<file path="src/rtl/shamt_detector_pkg.sv">
//------------------------------------------------------------------------------
// shamt_detector_pkg
//   Shared enable and polarity constants for the shift-amount detector slice.
//   ENABLE/DISABLE select a feature.
//   HIGH/LOW give the active level of a flag output.
//------------------------------------------------------------------------------
package shamt_detector_pkg;

   localparam bit ENABLE  = 1'b1;
   localparam bit DISABLE = 1'b0;
   localparam bit HIGH    = 1'b1;
   localparam bit LOW     = 1'b0;

endpackage : shamt_detector_pkg

</file>
<file path="src/rtl/shamt_detector_shifter.sv">
//------------------------------------------------------------------------------
// shamt_detector_shifter
//   Combinational shifter. It applies a shift or rotate of `shamt` positions to
//   `in`.
// Parameters
//   ROTATE    1: rotate.  0: logical shift with zero fill.
//   TO_RIGHT  1: shift right.  0: shift left.
//   DATA      data word width.
//   SHAMT     shift-amount width.
// Ports
//   in     in   DATA   word to shift
//   shamt  in   SHAMT  shift amount
//   out    out  DATA   shifted or rotated word
//------------------------------------------------------------------------------
module shamt_detector_shifter #(
   parameter bit ROTATE   = 1'b1,
   parameter bit TO_RIGHT = 1'b0,
   parameter int DATA     = 8,
   parameter int SHAMT    = 3
) (
   input  logic [DATA-1:0]  in,
   input  logic [SHAMT-1:0] shamt,
   output logic [DATA-1:0]  out
);

   if (ROTATE) begin : g_rotate
      // A rotate by an amount of DATA or more is the same as a rotate by the
      // amount modulo DATA. Shifting a doubled copy of the word gives the rotate.
      logic [2*DATA-1:0] dbl;
      int unsigned       rot_amt;

      always_comb begin
         rot_amt = 32'(shamt) % 32'(DATA);
         if (TO_RIGHT) begin
            dbl = {in, in} >> rot_amt;
            out = dbl[DATA-1:0];
         end else begin
            dbl = {in, in} << rot_amt;
            out = dbl[2*DATA-1 -: DATA];
         end
      end
   end else begin : g_shift
      // A shift by DATA or more positions gives all zeros.
      if (TO_RIGHT) begin : g_right
         assign out = in >> shamt;
      end else begin : g_left
         assign out = in << shamt;
      end
   end

endmodule : shamt_detector_shifter

</file>
<file path="src/rtl/shamt_detector.sv">
//------------------------------------------------------------------------------
// shamt_detector
//   This block is the inverse of the shifter. It takes an original word and an
//   observed word. It then tries candidate shift amounts, one per cycle, starting
//   from 0. It reports the first candidate that maps the original word onto the
//   observed word. Both the request side and the result side use valid/ready
//   handshakes.
// Parameters
//   ROTATE    ENABLE: rotate semantics.  DISABLE: logical shift, zero fill.
//   TO_RIGHT  ENABLE: candidates are right shifts.  DISABLE: left shifts.
//   DATA      data word width.
//   SHAMT     shift-amount width. The search space is 0 .. 2^SHAMT-1.
//   ACT       active level of res_found.
// Ports
//   clk        in   1      clock, rising edge
//   reset      in   1      asynchronous reset, active-high
//   clear      in   1      synchronous abort back to IDLE
//   req_valid  in   1      request valid
//   req_ready  out  1      high only in IDLE
//   ref_data   in   DATA   original (unshifted) word
//   obs_data   in   DATA   observed (shifted) word
//   res_valid  out  1      result valid, high only in DONE
//   res_ready  in   1      result consumed
//   res_shamt  out  SHAMT  smallest matching shift amount, 0 if none
//   res_found  out  1      ACT when a match exists
//------------------------------------------------------------------------------
module shamt_detector
   import shamt_detector_pkg::*;
#(
   parameter bit ROTATE   = ENABLE,
   parameter bit TO_RIGHT = DISABLE,
   parameter int DATA     = 8,
   parameter int SHAMT    = 3,
   parameter bit ACT      = HIGH
) (
   input  logic             clk,
   input  logic             reset,
   input  logic             clear,
   input  logic             req_valid,
   output logic             req_ready,
   input  logic [DATA-1:0]  ref_data,
   input  logic [DATA-1:0]  obs_data,
   output logic             res_valid,
   input  logic             res_ready,
   output logic [SHAMT-1:0] res_shamt,
   output logic             res_found
);

   typedef enum logic [1:0] {
      IDLE   = 2'd0,
      SEARCH = 2'd1,
      DONE   = 2'd2
   } state_t;

   localparam logic [SHAMT-1:0] CAND_MAX = '1;

   state_t           state;
   logic [SHAMT-1:0] cand;
   logic [DATA-1:0]  ref_q;
   logic [DATA-1:0]  obs_q;
   logic [DATA-1:0]  shifted;
   logic             match;

   shamt_detector_shifter #(
      .ROTATE   (ROTATE),
      .TO_RIGHT (TO_RIGHT),
      .DATA     (DATA),
      .SHAMT    (SHAMT)
   ) u_shifter (
      .in    (ref_q),
      .shamt (cand),
      .out   (shifted)
   );

   assign match = (shifted == obs_q);

   // The handshake outputs come only from the state register. This way there is
   // no combinational path from any input to req_ready or res_valid.
   assign req_ready = (state == IDLE);
   assign res_valid = (state == DONE);

   // NOTE: sequential state uses non-blocking assignments so every register
   // samples the values from before the edge. Blocking assignments here would
   // make the result depend on statement order.
   always_ff @(posedge clk or posedge reset) begin
      if (reset) begin
         // NOTE: the captured operand registers are reset as well, even though
         // they are never read before they are written. This keeps their
         // contents deterministic after reset.
         state     <= IDLE;
         cand      <= '0;
         ref_q     <= '0;
         obs_q     <= '0;
         res_shamt <= '0;
         res_found <= ~ACT;
      end else if (clear) begin
         // clear overrides a same-edge accept or result handshake.
         state     <= IDLE;
         cand      <= '0;
         res_shamt <= '0;
         res_found <= ~ACT;
      end else begin
         unique case (state)
            IDLE: begin
               if (req_valid) begin
                  ref_q <= ref_data;
                  obs_q <= obs_data;
                  cand  <= '0;
                  state <= SEARCH;
               end
            end
            SEARCH: begin
               // Candidates are tried in ascending order, so the first hit is
               // the smallest matching shift amount.
               if (match) begin
                  res_shamt <= cand;
                  res_found <= ACT;
                  state     <= DONE;
               end else if (cand == CAND_MAX) begin
                  res_shamt <= '0;
                  res_found <= ~ACT;
                  state     <= DONE;
               end else begin
                  cand <= cand + 1'b1;
               end
            end
            DONE: begin
               if (res_ready) begin
                  state <= IDLE;
               end
            end
            default: begin
               state <= IDLE;
            end
         endcase
      end
   end

endmodule : shamt_detector

</file>
<file path="config.mk">
export PLATFORM = asap7
export DESIGN_NAME = shamt_detector
export DESIGN_NICKNAME = d
export VERILOG_FILES = /design/src/rtl/shamt_detector_pkg.sv /design/src/rtl/shamt_detector_shifter.sv /design/src/rtl/shamt_detector.sv
export SDC_FILE = /design/constraint.sdc
export NUM_CORES = 1
export LEC_CHECK = 0
export ABC_AREA = 1
export BUFFER_PORTS_ARGS = -buffer_cell BUFx2_ASAP7_75t_R
export CAP_MARGIN = 20
export CORE_AREA = 1 1 8.3 8.5
export CORNER = BC
export DETAILED_ROUTE_END_ITERATION = 10
export DIE_AREA = 0 0 9.3 9.5
export PLACE_DENSITY = 0.8
export SYNTH_ARGS = -nofsm -noshare
export SYNTH_HDL_FRONTEND = slang
export SYNTH_HIERARCHICAL = 1
export SYNTH_MINIMUM_KEEP_SIZE = 0
export SYNTH_SLANG_ARGS = --single-unit
</file>
<file path="constraint.sdc">
# times in ps, capacitances in fF
create_clock -name clk -period 280 [get_ports clk]
set_input_delay 0 -clock clk [delete_from_list [all_inputs] [get_ports clk]]
set_output_delay 0 -clock clk [all_outputs]
set_load 1 [all_outputs]
</file>
======== Word-level counts from Yosys, hierarchy flattened ========
Index checks and enable logic that the tools add are counted.
cells by class
  add/subtract/negate cells ............... 1
  eq/ne operators ......................... 9
  shift-type cells ........................ 1
  mux-type cells .......................... 19
  bitwise gates (word level) .............. 1
  reduce and logical (&&, ||, !) cells .... 8
operators with widths
  kind                                                             number
  3-bit 2-to-1 mux                                                 8
  16-bit by 3-bit << shifter with 16-bit output                    1
  2-bit 2-to-1 mux                                                 5
  3-bit != test, second input constant                             3
  8-bit == test                                                    1
  2-bit one-hot mux with 3 select lines                            1
  3-bit one-hot mux with 2 select lines                            1
  3-bit AND reduction                                              2
  3-bit nonzero test                                               2
  1-bit 2-to-1 mux                                                 4
  4-bit != test, second input constant                             1
  4-bit AND reduction                                              1
  3-bit by 1-bit adder with 3-bit output, second input constant    1
  3-bit == test, second input constant                             1
  3-bit by 2-bit != test with 1-bit output, second input constant  1
  2-bit by 1-bit == test with 1-bit output, second input constant  1
  2-bit == test, second input constant                             1
  2-bit zero test                                                  1
  2-bit AND reduction                                              1
  2-bit nonzero test                                               1
  1-bit NOT                                                        1
storage, ports and cells
  bits in registers ....................... 25
  bits of input ports ..................... 21
  output and inout bits ................... 6
  logic and storage cells ................. 45

======== Depth between registers and ports, before layout ========
Gate-level depths: netlist of run 1.
  word-level depth ........................ 5
  mapped depth ............................ 14

======== Modules after synthesis ========
The synthesis of run 1 kept the hierarchy.
by module, submodules not included
  module                  times used  cells each  area each (µm²)  sequential area each (µm²)
  shamt_detector          1           157         22.234           9.477
  shamt_detector_shifter  1           62          7.873            0.000

======== Least setup slack after synthesis of run 1 ========
No wires, ideal clock.
  path type ............................... reg2reg
  start ................................... register cand[1]
  end ..................................... register res_found
  library setup time ...................... 15.3 ps
  data arrival time ....................... 237.1 ps
  setup slack ............................. 27.7 ps
  stages on the path, launching flop included .. 14
  buffers on the path ..................... 1
  period minus slack after synthesis ...... 252.3 ps
  cell sequence ........................... DFFASRHQNx1 > INVx1 > BUFx5 > INVx4 > AOI21x1 > OAI21x1 > NAND2x2 > XNOR2x2 > NOR2x1 > NAND2x1 > OAI21x1 > NAND2x1 > NAND2x1 > OAI21x1
between the ends
  word-level cells in the longest chain between the ends .. 5
  elaborated cells on any way between the ends .. 8
  those cells by class .................... eq/ne (2); shift (1); mux (3); reduce/logical (2)
RTL lines
  item                                             RTL line                      RTL
  from (decl)                                      shamt_detector.sv:58          logic [SHAMT-1:0] cand;
  from (signal assigned)                           shamt_detector.sv:124         cand <= cand + 1'b1;
  16-bit by 3-bit << shifter with 16-bit output *  shamt_detector_shifter.sv:38  dbl = {in, in} << rot_amt;
  net shifted[1]                                   shamt_detector.sv:61          logic [DATA-1:0] shifted;
  8-bit == test *                                  shamt_detector.sv:75          assign match = (shifted == obs_q);
  1-bit 2-to-1 mux                                 shamt_detector.sv:115         if (match) begin
  1-bit 2-to-1 mux                                 shamt_detector.sv:103         unique case (state)
  1-bit 2-to-1 mux                                 shamt_detector.sv:96          end else if (clear) begin
  to (signal assigned)                             shamt_detector.sv:95          res_found <= ~ACT;
  to (signal assigned)                             shamt_detector.sv:101         res_found <= ~ACT;
  to (signal assigned)                             shamt_detector.sv:121         res_found <= ~ACT;
  to (decl)                                        shamt_detector.sv:46          output logic res_found
The timed path passes the listed nets; every way through them passes the cells marked *. The select of a mux whose other input is x is not followed.
A chain may end at the register's enable or synchronous reset.

======== Worst setup path in the final report of run 1 ========
  start ................................... register cand[0]
  end ..................................... register res_shamt[1]
between the ends
  word-level cells in the longest chain between the ends .. 5
  elaborated cells on any way between the ends .. 8
  those cells by class .................... eq/ne (2); shift (1); mux (3); reduce/logical (2)
RTL lines
  item                                             RTL line                      RTL
  16-bit by 3-bit << shifter with 16-bit output *  shamt_detector_shifter.sv:38
  net shifted[4]                                   shamt_detector.sv:61
  8-bit == test *                                  shamt_detector.sv:75
  3-bit 2-to-1 mux                                 shamt_detector.sv:115
  3-bit 2-to-1 mux                                 shamt_detector.sv:103
  3-bit 2-to-1 mux                                 shamt_detector.sv:96
  to (signal assigned)                             shamt_detector.sv:116         res_shamt <= cand;
  to (decl)                                        shamt_detector.sv:45          output logic [SHAMT-1:0] res_shamt,
Marked as above.

==> results.py, run 1 <==
metrics = {
    "route": {
        "drt_wl_total_um": 524,
        "top_layer_used": "M5",
        "wl_m4_um": 31,
        "dr_wl_m3_um": 277,
        "wire_per_inst_um": 1.386,
        "dr_total_vias": 2140,
        "postRouteAntennaNets": 0,
        "drt-m2-wl_um": 204,
        "via_per_inst": 5.661,
        "drc_errors": 0,
        "dr.pass1.iters": 4,
        "drt_iter0_markers": 10,
    },
    "sta": {
        "rsz0062_at_grt": "no",
        "maxSlewViolCount": 0,
        "clock_skew_ps": 3.725,
        "maxSlewHeadroom_pct": 50.78,
        "period_needed_ps": 266.8,
        "tightest_slew_ps": 157.5,
        "fin_setup_tns_ps": 0,
        "setup_viol": 0,
        "fmax_mhz": 3748,
        "hold_viol_final": 0,
        "fin_crit_sh_pct": 95.30,
    },
    "power": {
        "combPwrFrac_pct": 55.2,
        "leakage_nw": 21.87,
        "p_per_area_nw_per_um2": 12930,
        "p_clk_share_pct": 16.4,
        "vdd_ir_drop_max_v": 0.003000,
        "switching_share_pct": 39.56,
        "switchingPower_w": 0.0001970,
        "internal_power_w": 0.0003010,
        "seq_power_share_pct": 28.4,
    },
    "cts": {
        "cts_setup_buffers": 0,
        "clk_pin_slew_ps": 33,
        "numCtsBuffers": 3,
        "clock_latency_ps": 38,
        "cts_htree_levels": 1,
        "cts_tree": "done",
        "clockBufferDepth": 2,
        "cts_root_buffer": "BUFx2",
        "cts_num_sinks": 25,
    },
    "setup_path": {
        "regToRegSetupSlack_ps": 13,
        "cp-start-kind": "register",
        "cp_max_fo": 10,
        "reg2reg_from": "cand[0]",
        "required_ps": 307,
        "arrival_ps": 294,
        "path_class": "register to register",
        "r2r-end": "res_shamt[1]",
        "endpoint_kind": "register",
        "rr_worst_depth": 13,
    },
    "global_route": {
        "track_usage_pct": 7.935,
        "grt_overflow": 0,
        "grt_max_degree": 26,
        "grt_pass1_wl_um": 915,
        "grt_pass1_vias": 2165,
    },
    "outcome": {
        "outcome": "complete, no violations",
    },
    "worst_hold_path": {
        "hold_depth": 5,
        "hold_path_class": "primary input to register",
        "min_from": "clear",
        "hold_end": "cand[2]",
    },
    "synthesis": {
        "netlist_area_um2": 30.11,
        "synth_cell_type_count": 25,
        "synth.largest_area_cell": "DFFASRHQNx1",
        "synth.avg_cell_area_um2": 0.1375,
        "ys_ff_latch": 25,
        "synthTopCellsByArea": "DFFASRHQNx1, NAND2x1, OAI21x1",
        "yosysSeqAreaShare_pct": 31.48,
        "ys_warn_count": 33,
        "synth_top_area_share_pct": 31.48,
        "synthCells": 219,
    },
    "layout": {
        "num_antenna_cells": 0,
        "n_fill_cell": 291,
        "drive_above_1_share_pct": 43.21,
        "layout_commonest_cell": "BUFx2",
        "instances_no_fill": 378,
        "layout_common_cells": "BUFx2, NAND2x1, OAI21x1, DFFASRHQNx1, TIEHIx1",
        "nNetsFinal": 346,
        "syn2layout_area_growth_pct": 27.89,
    },
    "place": {
        "portBuffers": 26,
        "place_congestion": 0.5256,
        "dp_hpwl_um": 393.5,
        "post-place-cells": 320,
    },
    "die": {
        "ios": 27,
        "num_rows": 27,
        "core_um2": 52.75,
        "dieArea_um2": 88.35,
        "start_util_pct": 57.08,
        "die_w_um": 9.300,
        "die_height_um": 9.500,
    },
    "flow_run": {
        "max_cap_viol_count": 0,
    },
}
## synth_stat cells
master / count
AND2x2: 3
AND3x1: 11
AO21x1: 9
AOI21x1: 18
BUFx12f: 1
BUFx2: 1
BUFx3: 2
BUFx5: 1
BUFx6f: 2
CKINVDCx16: 1
DFFASRHQNx1: 25
INVx1: 17
INVx2: 5
INVx3: 1
INVx4: 1
NAND2x1: 35
NAND2x2: 17
NAND3x1: 5
NOR2x1: 13
OA21x2: 8
OAI21x1: 25
OAI22x1: 1
TIEHIx1: 1
XNOR2x2: 8
XOR2x2: 8
## critical path, cell delays in order (launching register included)
cell         delay [ps]
DFFASRHQNx1          51
INVx2                36
CKINVDCx16           14
NAND2x2              12
AOI21x1              12
OAI21x1              17
NAND2x2              10
XNOR2x2              24
NOR2x1                9
NAND2x1              12
OAI21x1              14
NAND2x1              12
NAND2x1              16
OAI21x1              11
## cell type report
class / count / area, um2 / share of cell area [%]
multi-input cells: 161 / 18.04 / 46.84
tie cells: 25 / 1.094 / 2.840
clock buffers: 4 / 0.4520 / 1.174
inverters: 25 / 1.633 / 4.241
repair buffers: 84 / 6.240 / 16.21
well taps: 54 / 1.575 / 4.089
flip-flops and latches: 25 / 9.477 / 24.61
## worst max path at each step
| stage | startpoint | to | slack [ps] | cells past startpoint |
|---|---|---|---|---|
| after CTS | cand[0] | res_shamt[2] | 13 | 12 |
| after floorplan | cand[1] | res_found | 28 | 13 |
| after global routing | cand[0] | res_shamt[2] | 2 | 13 |
| after detailed placement | cand[0] | res_shamt[2] | 17 | 12 |
| final | cand[0] | res_shamt[1] | 13 | 13 |
| after global placement | cand[0] | res_shamt[2] | 21 | 12 |
## sequential cells by signal, summed over array words and instances (netlist names)
| signal | cells |
|---|---|
| cand | 3 |
| obs_q | 8 |
| ref_q | 8 |
| res_found | 1 |
| res_shamt | 3 |
| state | 2 |
## power groups by stage
| stage | Sequential [W] | Clock [W] | Combinational (W) |
|---|---|---|---|
| floorplan | 0.000144 | 0 | 0.000234 |
| global placement | 0.000145 | 0 | 0.000251 |
| detailed placement | 0.000145 | 0 | 0.000252 |
| CTS | 0.000142 | 0.0000831 | 0.000275 |
| global route | 0.000143 | 0.0000867 | 0.000286 |
| finish | 0.000141 | 0.0000816 | 0.000275 |
## metrics by stage
stage | hold WS, ps | utilization [%] | instance area [um2] | power [W] | setup WS [ps]
2_1_floorplan | 4.884 | - | 31.16 | 0.0003773 | 27.66
3_3_place_gp | 16.30 | 64.68 | 34.12 | 0.0003954 | 20.55
3_5_place_dp | 16.42 | 64.68 | 34.12 | 0.0003973 | 16.69
4_1_cts | 1.788 | 73.00 | 38.51 | 0.0004996 | 13.48
5_1_grt | 2.528 | 73.00 | 38.51 | 0.0005158 | 2.386
6_report | 2.324 | 73.00 | 38.51 | 0.0004981 | 13.17
## cell families (layout without fill, tap and decap cells)
| group | Yosys count | after routing | synth area share, % |
|---|---|---|---|
| AND/OR/NAND/NOR | 84 | 84 | 28.91 |
| AO/OA/AOI/OAI | 61 | 61 | 22.47 |
| buffers and inverters | 32 | 113 | 8.475 |
| flip-flops | 25 | 25 | 31.48 |
| XOR/XNOR | 16 | 16 | 8.523 |
| other | 1 | 25 | 0.1453 |
## timing repair
item                                   CTS  global route
endpoints found under the hold margin   45             0
resized for setup                        0             0
hold buffers                            54             0
## metal layers
layer	global-route usage [%]	up-vias
M5	1.864	0
M2	16.69	1161
M4	1.424	12
M7	0	-
M1	-	886
M3	18.05	81
M6	0	0
Power figures use the tool's default switching activity.
==> run 2: changes to the inputs <==
--- a/config.mk
+++ b/config.mk
@@ -8,13 +8,11 @@
 export ABC_AREA = 1
 export BUFFER_PORTS_ARGS = -buffer_cell BUFx2_ASAP7_75t_R
 export CAP_MARGIN = 20
-export CORE_AREA = 1 1 8.3 8.5
+export CORE_AREA = 1 1 8.9 9.1
 export CORNER = BC
 export DETAILED_ROUTE_END_ITERATION = 10
-export DIE_AREA = 0 0 9.3 9.5
+export DIE_AREA = 0 0 9.9 10.1
 export PLACE_DENSITY = 0.8
 export SYNTH_ARGS = -nofsm -noshare
 export SYNTH_HDL_FRONTEND = slang
-export SYNTH_HIERARCHICAL = 1
-export SYNTH_MINIMUM_KEEP_SIZE = 0
 export SYNTH_SLANG_ARGS = --single-unit
==> run 2 against run 1 <==
- largest power group unchanged
- cell count grew 20%
- area after synthesis grew 19%
- synthesized cell count grew 33%
- critical path type unchanged
- global-route usage grew 1.4 points
- via count grew 31%
- fmax grew 1.2%
==> results.py, run 2 <==
metrics = {
    "layout": {
        "syn2layout_area_growth_pct": 22.79,
        "largestRegisters": "obs_q x8, ref_q x8",
        "drive_above_1_share_pct": 32.74,
        "instances_no_fill": 452,
        "nNetsFinal": 416,
        "final_area_um2": 43.99,
        "multi_input_comb_area_um2": 23.07,
        "layout_commonest_cell": "BUFx2",
        "ff_latch_area_um2": 9.477,
        "num_antenna_cells": 0,
        "utilization_pct": 71.75,
        "n_fill_cell": 319,
        "layout_common_cells": "BUFx2, OAI21x1, NAND2x1",
    },
    "sta": {
        "setup_viol": 0,
        "rsz0062_at_grt": "no",
        "hold_viol_final": 0,
        "clock_skew_ps": 3.510,
        "maxSlewHeadroom_pct": 50.01,
        "period_needed_ps": 263.7,
        "fin_setup_tns_ps": 0,
        "maxSlewViolCount": 0,
        "tightest_slew_ps": 160.0,
        "fin_crit_sh_pct": 94.17,
        "fmax_mhz": 3793,
        "whs_ps": 2.191,
    },
    "synthesis": {
        "yosysSeqAreaShare_pct": 26.46,
        "netlist_area_um2": 35.82,
        "synth.largest_area_cell": "DFFASRHQNx1",
        "synth_top_area_share_pct": 26.46,
        "ys.flop_type": "DFFASRHQNx1",
        "synth_most_common_cell": "OAI21x1",
        "synthCells": 292,
        "synthTopCellsByArea": "DFFASRHQNx1, OAI21x1, NAND2x1",
        "ys_async_sr_fraction_pct": 100.0,
        "ys_ff_latch": 25,
        "synthTopCellsByCount": "OAI21x1, NAND2x1, AOI21x1, INVx1, NOR2x1",
        "synth.avg_cell_area_um2": 0.1227,
        "ys_warn_count": 1,
        "synth_cell_type_count": 22,
    },
    "power": {
        "vdd_ir_drop_max_v": 0.003385,
        "switchingPower_w": 0.0002731,
        "combPwrFrac_pct": 56.7,
        "leakage_nw": 23.41,
        "switching_share_pct": 46.20,
        "internal_power_w": 0.0003180,
        "p_per_area_nw_per_um2": 13440,
        "p_clk_share_pct": 13.8,
        "seq_power_share_pct": 29.5,
    },
    "worst_hold_path": {
        "hold_end": "res_shamt[0]",
        "hold_path_class": "primary input to register",
        "hold_depth": 5,
        "min_from": "clear",
    },
    "cts": {
        "clk_pin_slew_ps": 34,
        "clockBufferDepth": 2,
        "cts_htree_levels": 1,
        "clock_latency_ps": 37,
        "cts_num_sinks": 25,
        "cts_tree": "done",
        "numCtsBuffers": 3,
        "cts_root_buffer": "BUFx2",
        "cts_resized": 0,
        "cts_setup_buffers": 0,
    },
    "setup_path": {
        "endpoint_kind": "register",
        "rr_worst_depth": 12,
        "reg2reg_from": "cand[0]",
        "r2r-end": "cand[0]",
        "crit_path_cell_trace": "BUFx6f -> AND2x2 -> OAI21x1 -> AOI21x1 -> OAI21x1 -> NAND2x1 -> NOR2x1 -> NAND2x1 -> OAI21x1 -> AOI21x1 -> NAND2x1 -> NAND2x1",
        "cp_max_fo": 10,
        "critical_path.slowest_cell": "DFFASRHQNx1",
        "path_buf_inv": 1,
        "path_common_cell": "NAND2x1",
        "required_ps": 307,
        "path_class": "register to register",
        "critical-path-max-stage-delay_ps": 70,
        "arrival_ps": 290,
        "cp_top_family": "simple AND/OR/NAND/NOR gates",
        "cp-start-kind": "register",
        "regToRegSetupSlack_ps": 16,
    },
    "outcome": {
        "outcome": "complete, no violations",
    },
    "place": {
        "portBuffers": 26,
        "post-place-cells": 394,
        "place_congestion": 0.5268,
        "dp_hpwl_um": 520.8,
        "placed_cell_area_um2": 39.60,
    },
    "global_route": {
        "busiest_layer": "M3",
        "grt_overflow": 0,
        "grtUsagem3_pct": 21.00,
        "grt_util_m2_pct": 20.58,
        "grt_pass1_vias": 2773,
        "track_usage_pct": 9.307,
        "grt_use_m4_pct": 1.784,
        "grt_pass1_wl_um": 1219,
        "grt_max_degree": 26,
    },
    "route": {
        "drc_errors": 0,
        "wl_m4_um": 44,
        "via_per_inst": 6.212,
        "drt-m2-wl_um": 263,
        "dr_wl_m3_um": 390,
        "postRouteAntennaNets": 0,
        "dr_total_vias": 2808,
        "dr.pass1.iters": 4,
        "wire_per_inst_um": 1.569,
        "drt_iter0_markers": 46,
        "drt_wl_total_um": 709,
    },
    "die": {
        "die_height_um": 10.10,
        "core_um2": 61.31,
        "start_util_pct": 58.43,
        "ios": 27,
        "num_rows": 29,
        "die_w_um": 9.900,
        "dieArea_um2": 99.99,
    },
    "flow_run": {
        "max_cap_viol_count": 0,
    },
}
[run 2: cell count changes in the layout (fill, tap and decap cells not counted), moves of 5 or more]
| cell | before | now |
|---|---|---|
| AOI21x1 | 18 | 34 |
| AO21x1 | 9 | 2 |
| NOR2x2 | 0 | 6 |
| OA21x2 | 8 | 16 |
| XOR2x2 | 8 | 0 |
| NAND2x2 | 17 | 0 |
| NAND2x1 | 35 | 46 |
| AND2x2 | 3 | 11 |
| NAND3x1 | 5 | 0 |
| NOR2x1 | 13 | 27 |
| XNOR2x2 | 8 | 0 |
| AND3x1 | 11 | 3 |
| INVx1 | 17 | 28 |
| OAI21x1 | 25 | 70 |
[run 2: logic make-up after synthesis]
group	Yosys count	share of synthesized area [%]
buf+inv	45	9.035
compound gates	123	39.32
flops	25	26.46
simple gates	98	25.07
other cells	1	0.1221
[run 2: worst register-to-register path: stages (launching register included)]
cell         delay (ps)
DFFASRHQNx1          70
BUFx6f               26
AND2x2               20
OAI21x1              12
AOI21x1              18
OAI21x1              11
NAND2x1              12
NOR2x1               12
NAND2x1              19
OAI21x1              17
AOI21x1              19
NAND2x1              10
NAND2x1               9
[run 2: final cells by class]
cell class	count	share of cell area (%)
inverter	32	3.480
sequential	25	21.54
multi-input combinational	221	52.44
timing repair buffer	87	15.18
tap	58	3.845
tie	25	2.486
clock buffer	4	1.028
[run 2: timing repair]
action | 4_1_cts | 5_1_grt
setup endpoints to repair | 0 | 0
hold buffers | 54 | 0
endpoints found under the hold margin | 43 | 0
[run 2: power by group through the flow]
stage               combinational [W]  sequential [W]   clock, W
CTS                          0.000331        0.000174  0.0000826
detailed placement           0.000300        0.000177          0
global placement             0.000298        0.000177          0
floorplan                    0.000277        0.000169          0
global route                 0.000349        0.000176  0.0000845
finish                       0.000335        0.000174  0.0000817
[run 2: per-layer routing]
layer  part of all wire (%)  vias to the layer above
M3                       55                      108
M7                        0                        -
M6                        0                        0
M1                        -                     1143
M5                      1.4                        0
M4                      6.2                       18
M2                       37                     1539
[run 2: worst max path at each step]
stage	from	to	slack (ps)	depth (start not counted)
2_1_floorplan	cand[1]	cand[0]	51	12
3_3_place_gp	cand[0]	cand[0]	25	12
3_5_place_dp	cand[0]	cand[2]	23	12
4_1_cts	cand[0]	cand[2]	19	12
5_1_grt	cand[0]	cand[2]	9	12
6_report	cand[0]	cand[0]	16	12
[run 2: per-stage QoR]
step | total power [W] | worst slack [ps]
after floorplan | 0.0004465 | 50.86
after global placement | 0.0004744 | 24.53
after detailed placement | 0.0004773 | 23.24
after CTS | 0.0005876 | 19.37
after global routing | 0.0006097 | 8.770
final | 0.0005911 | 16.33
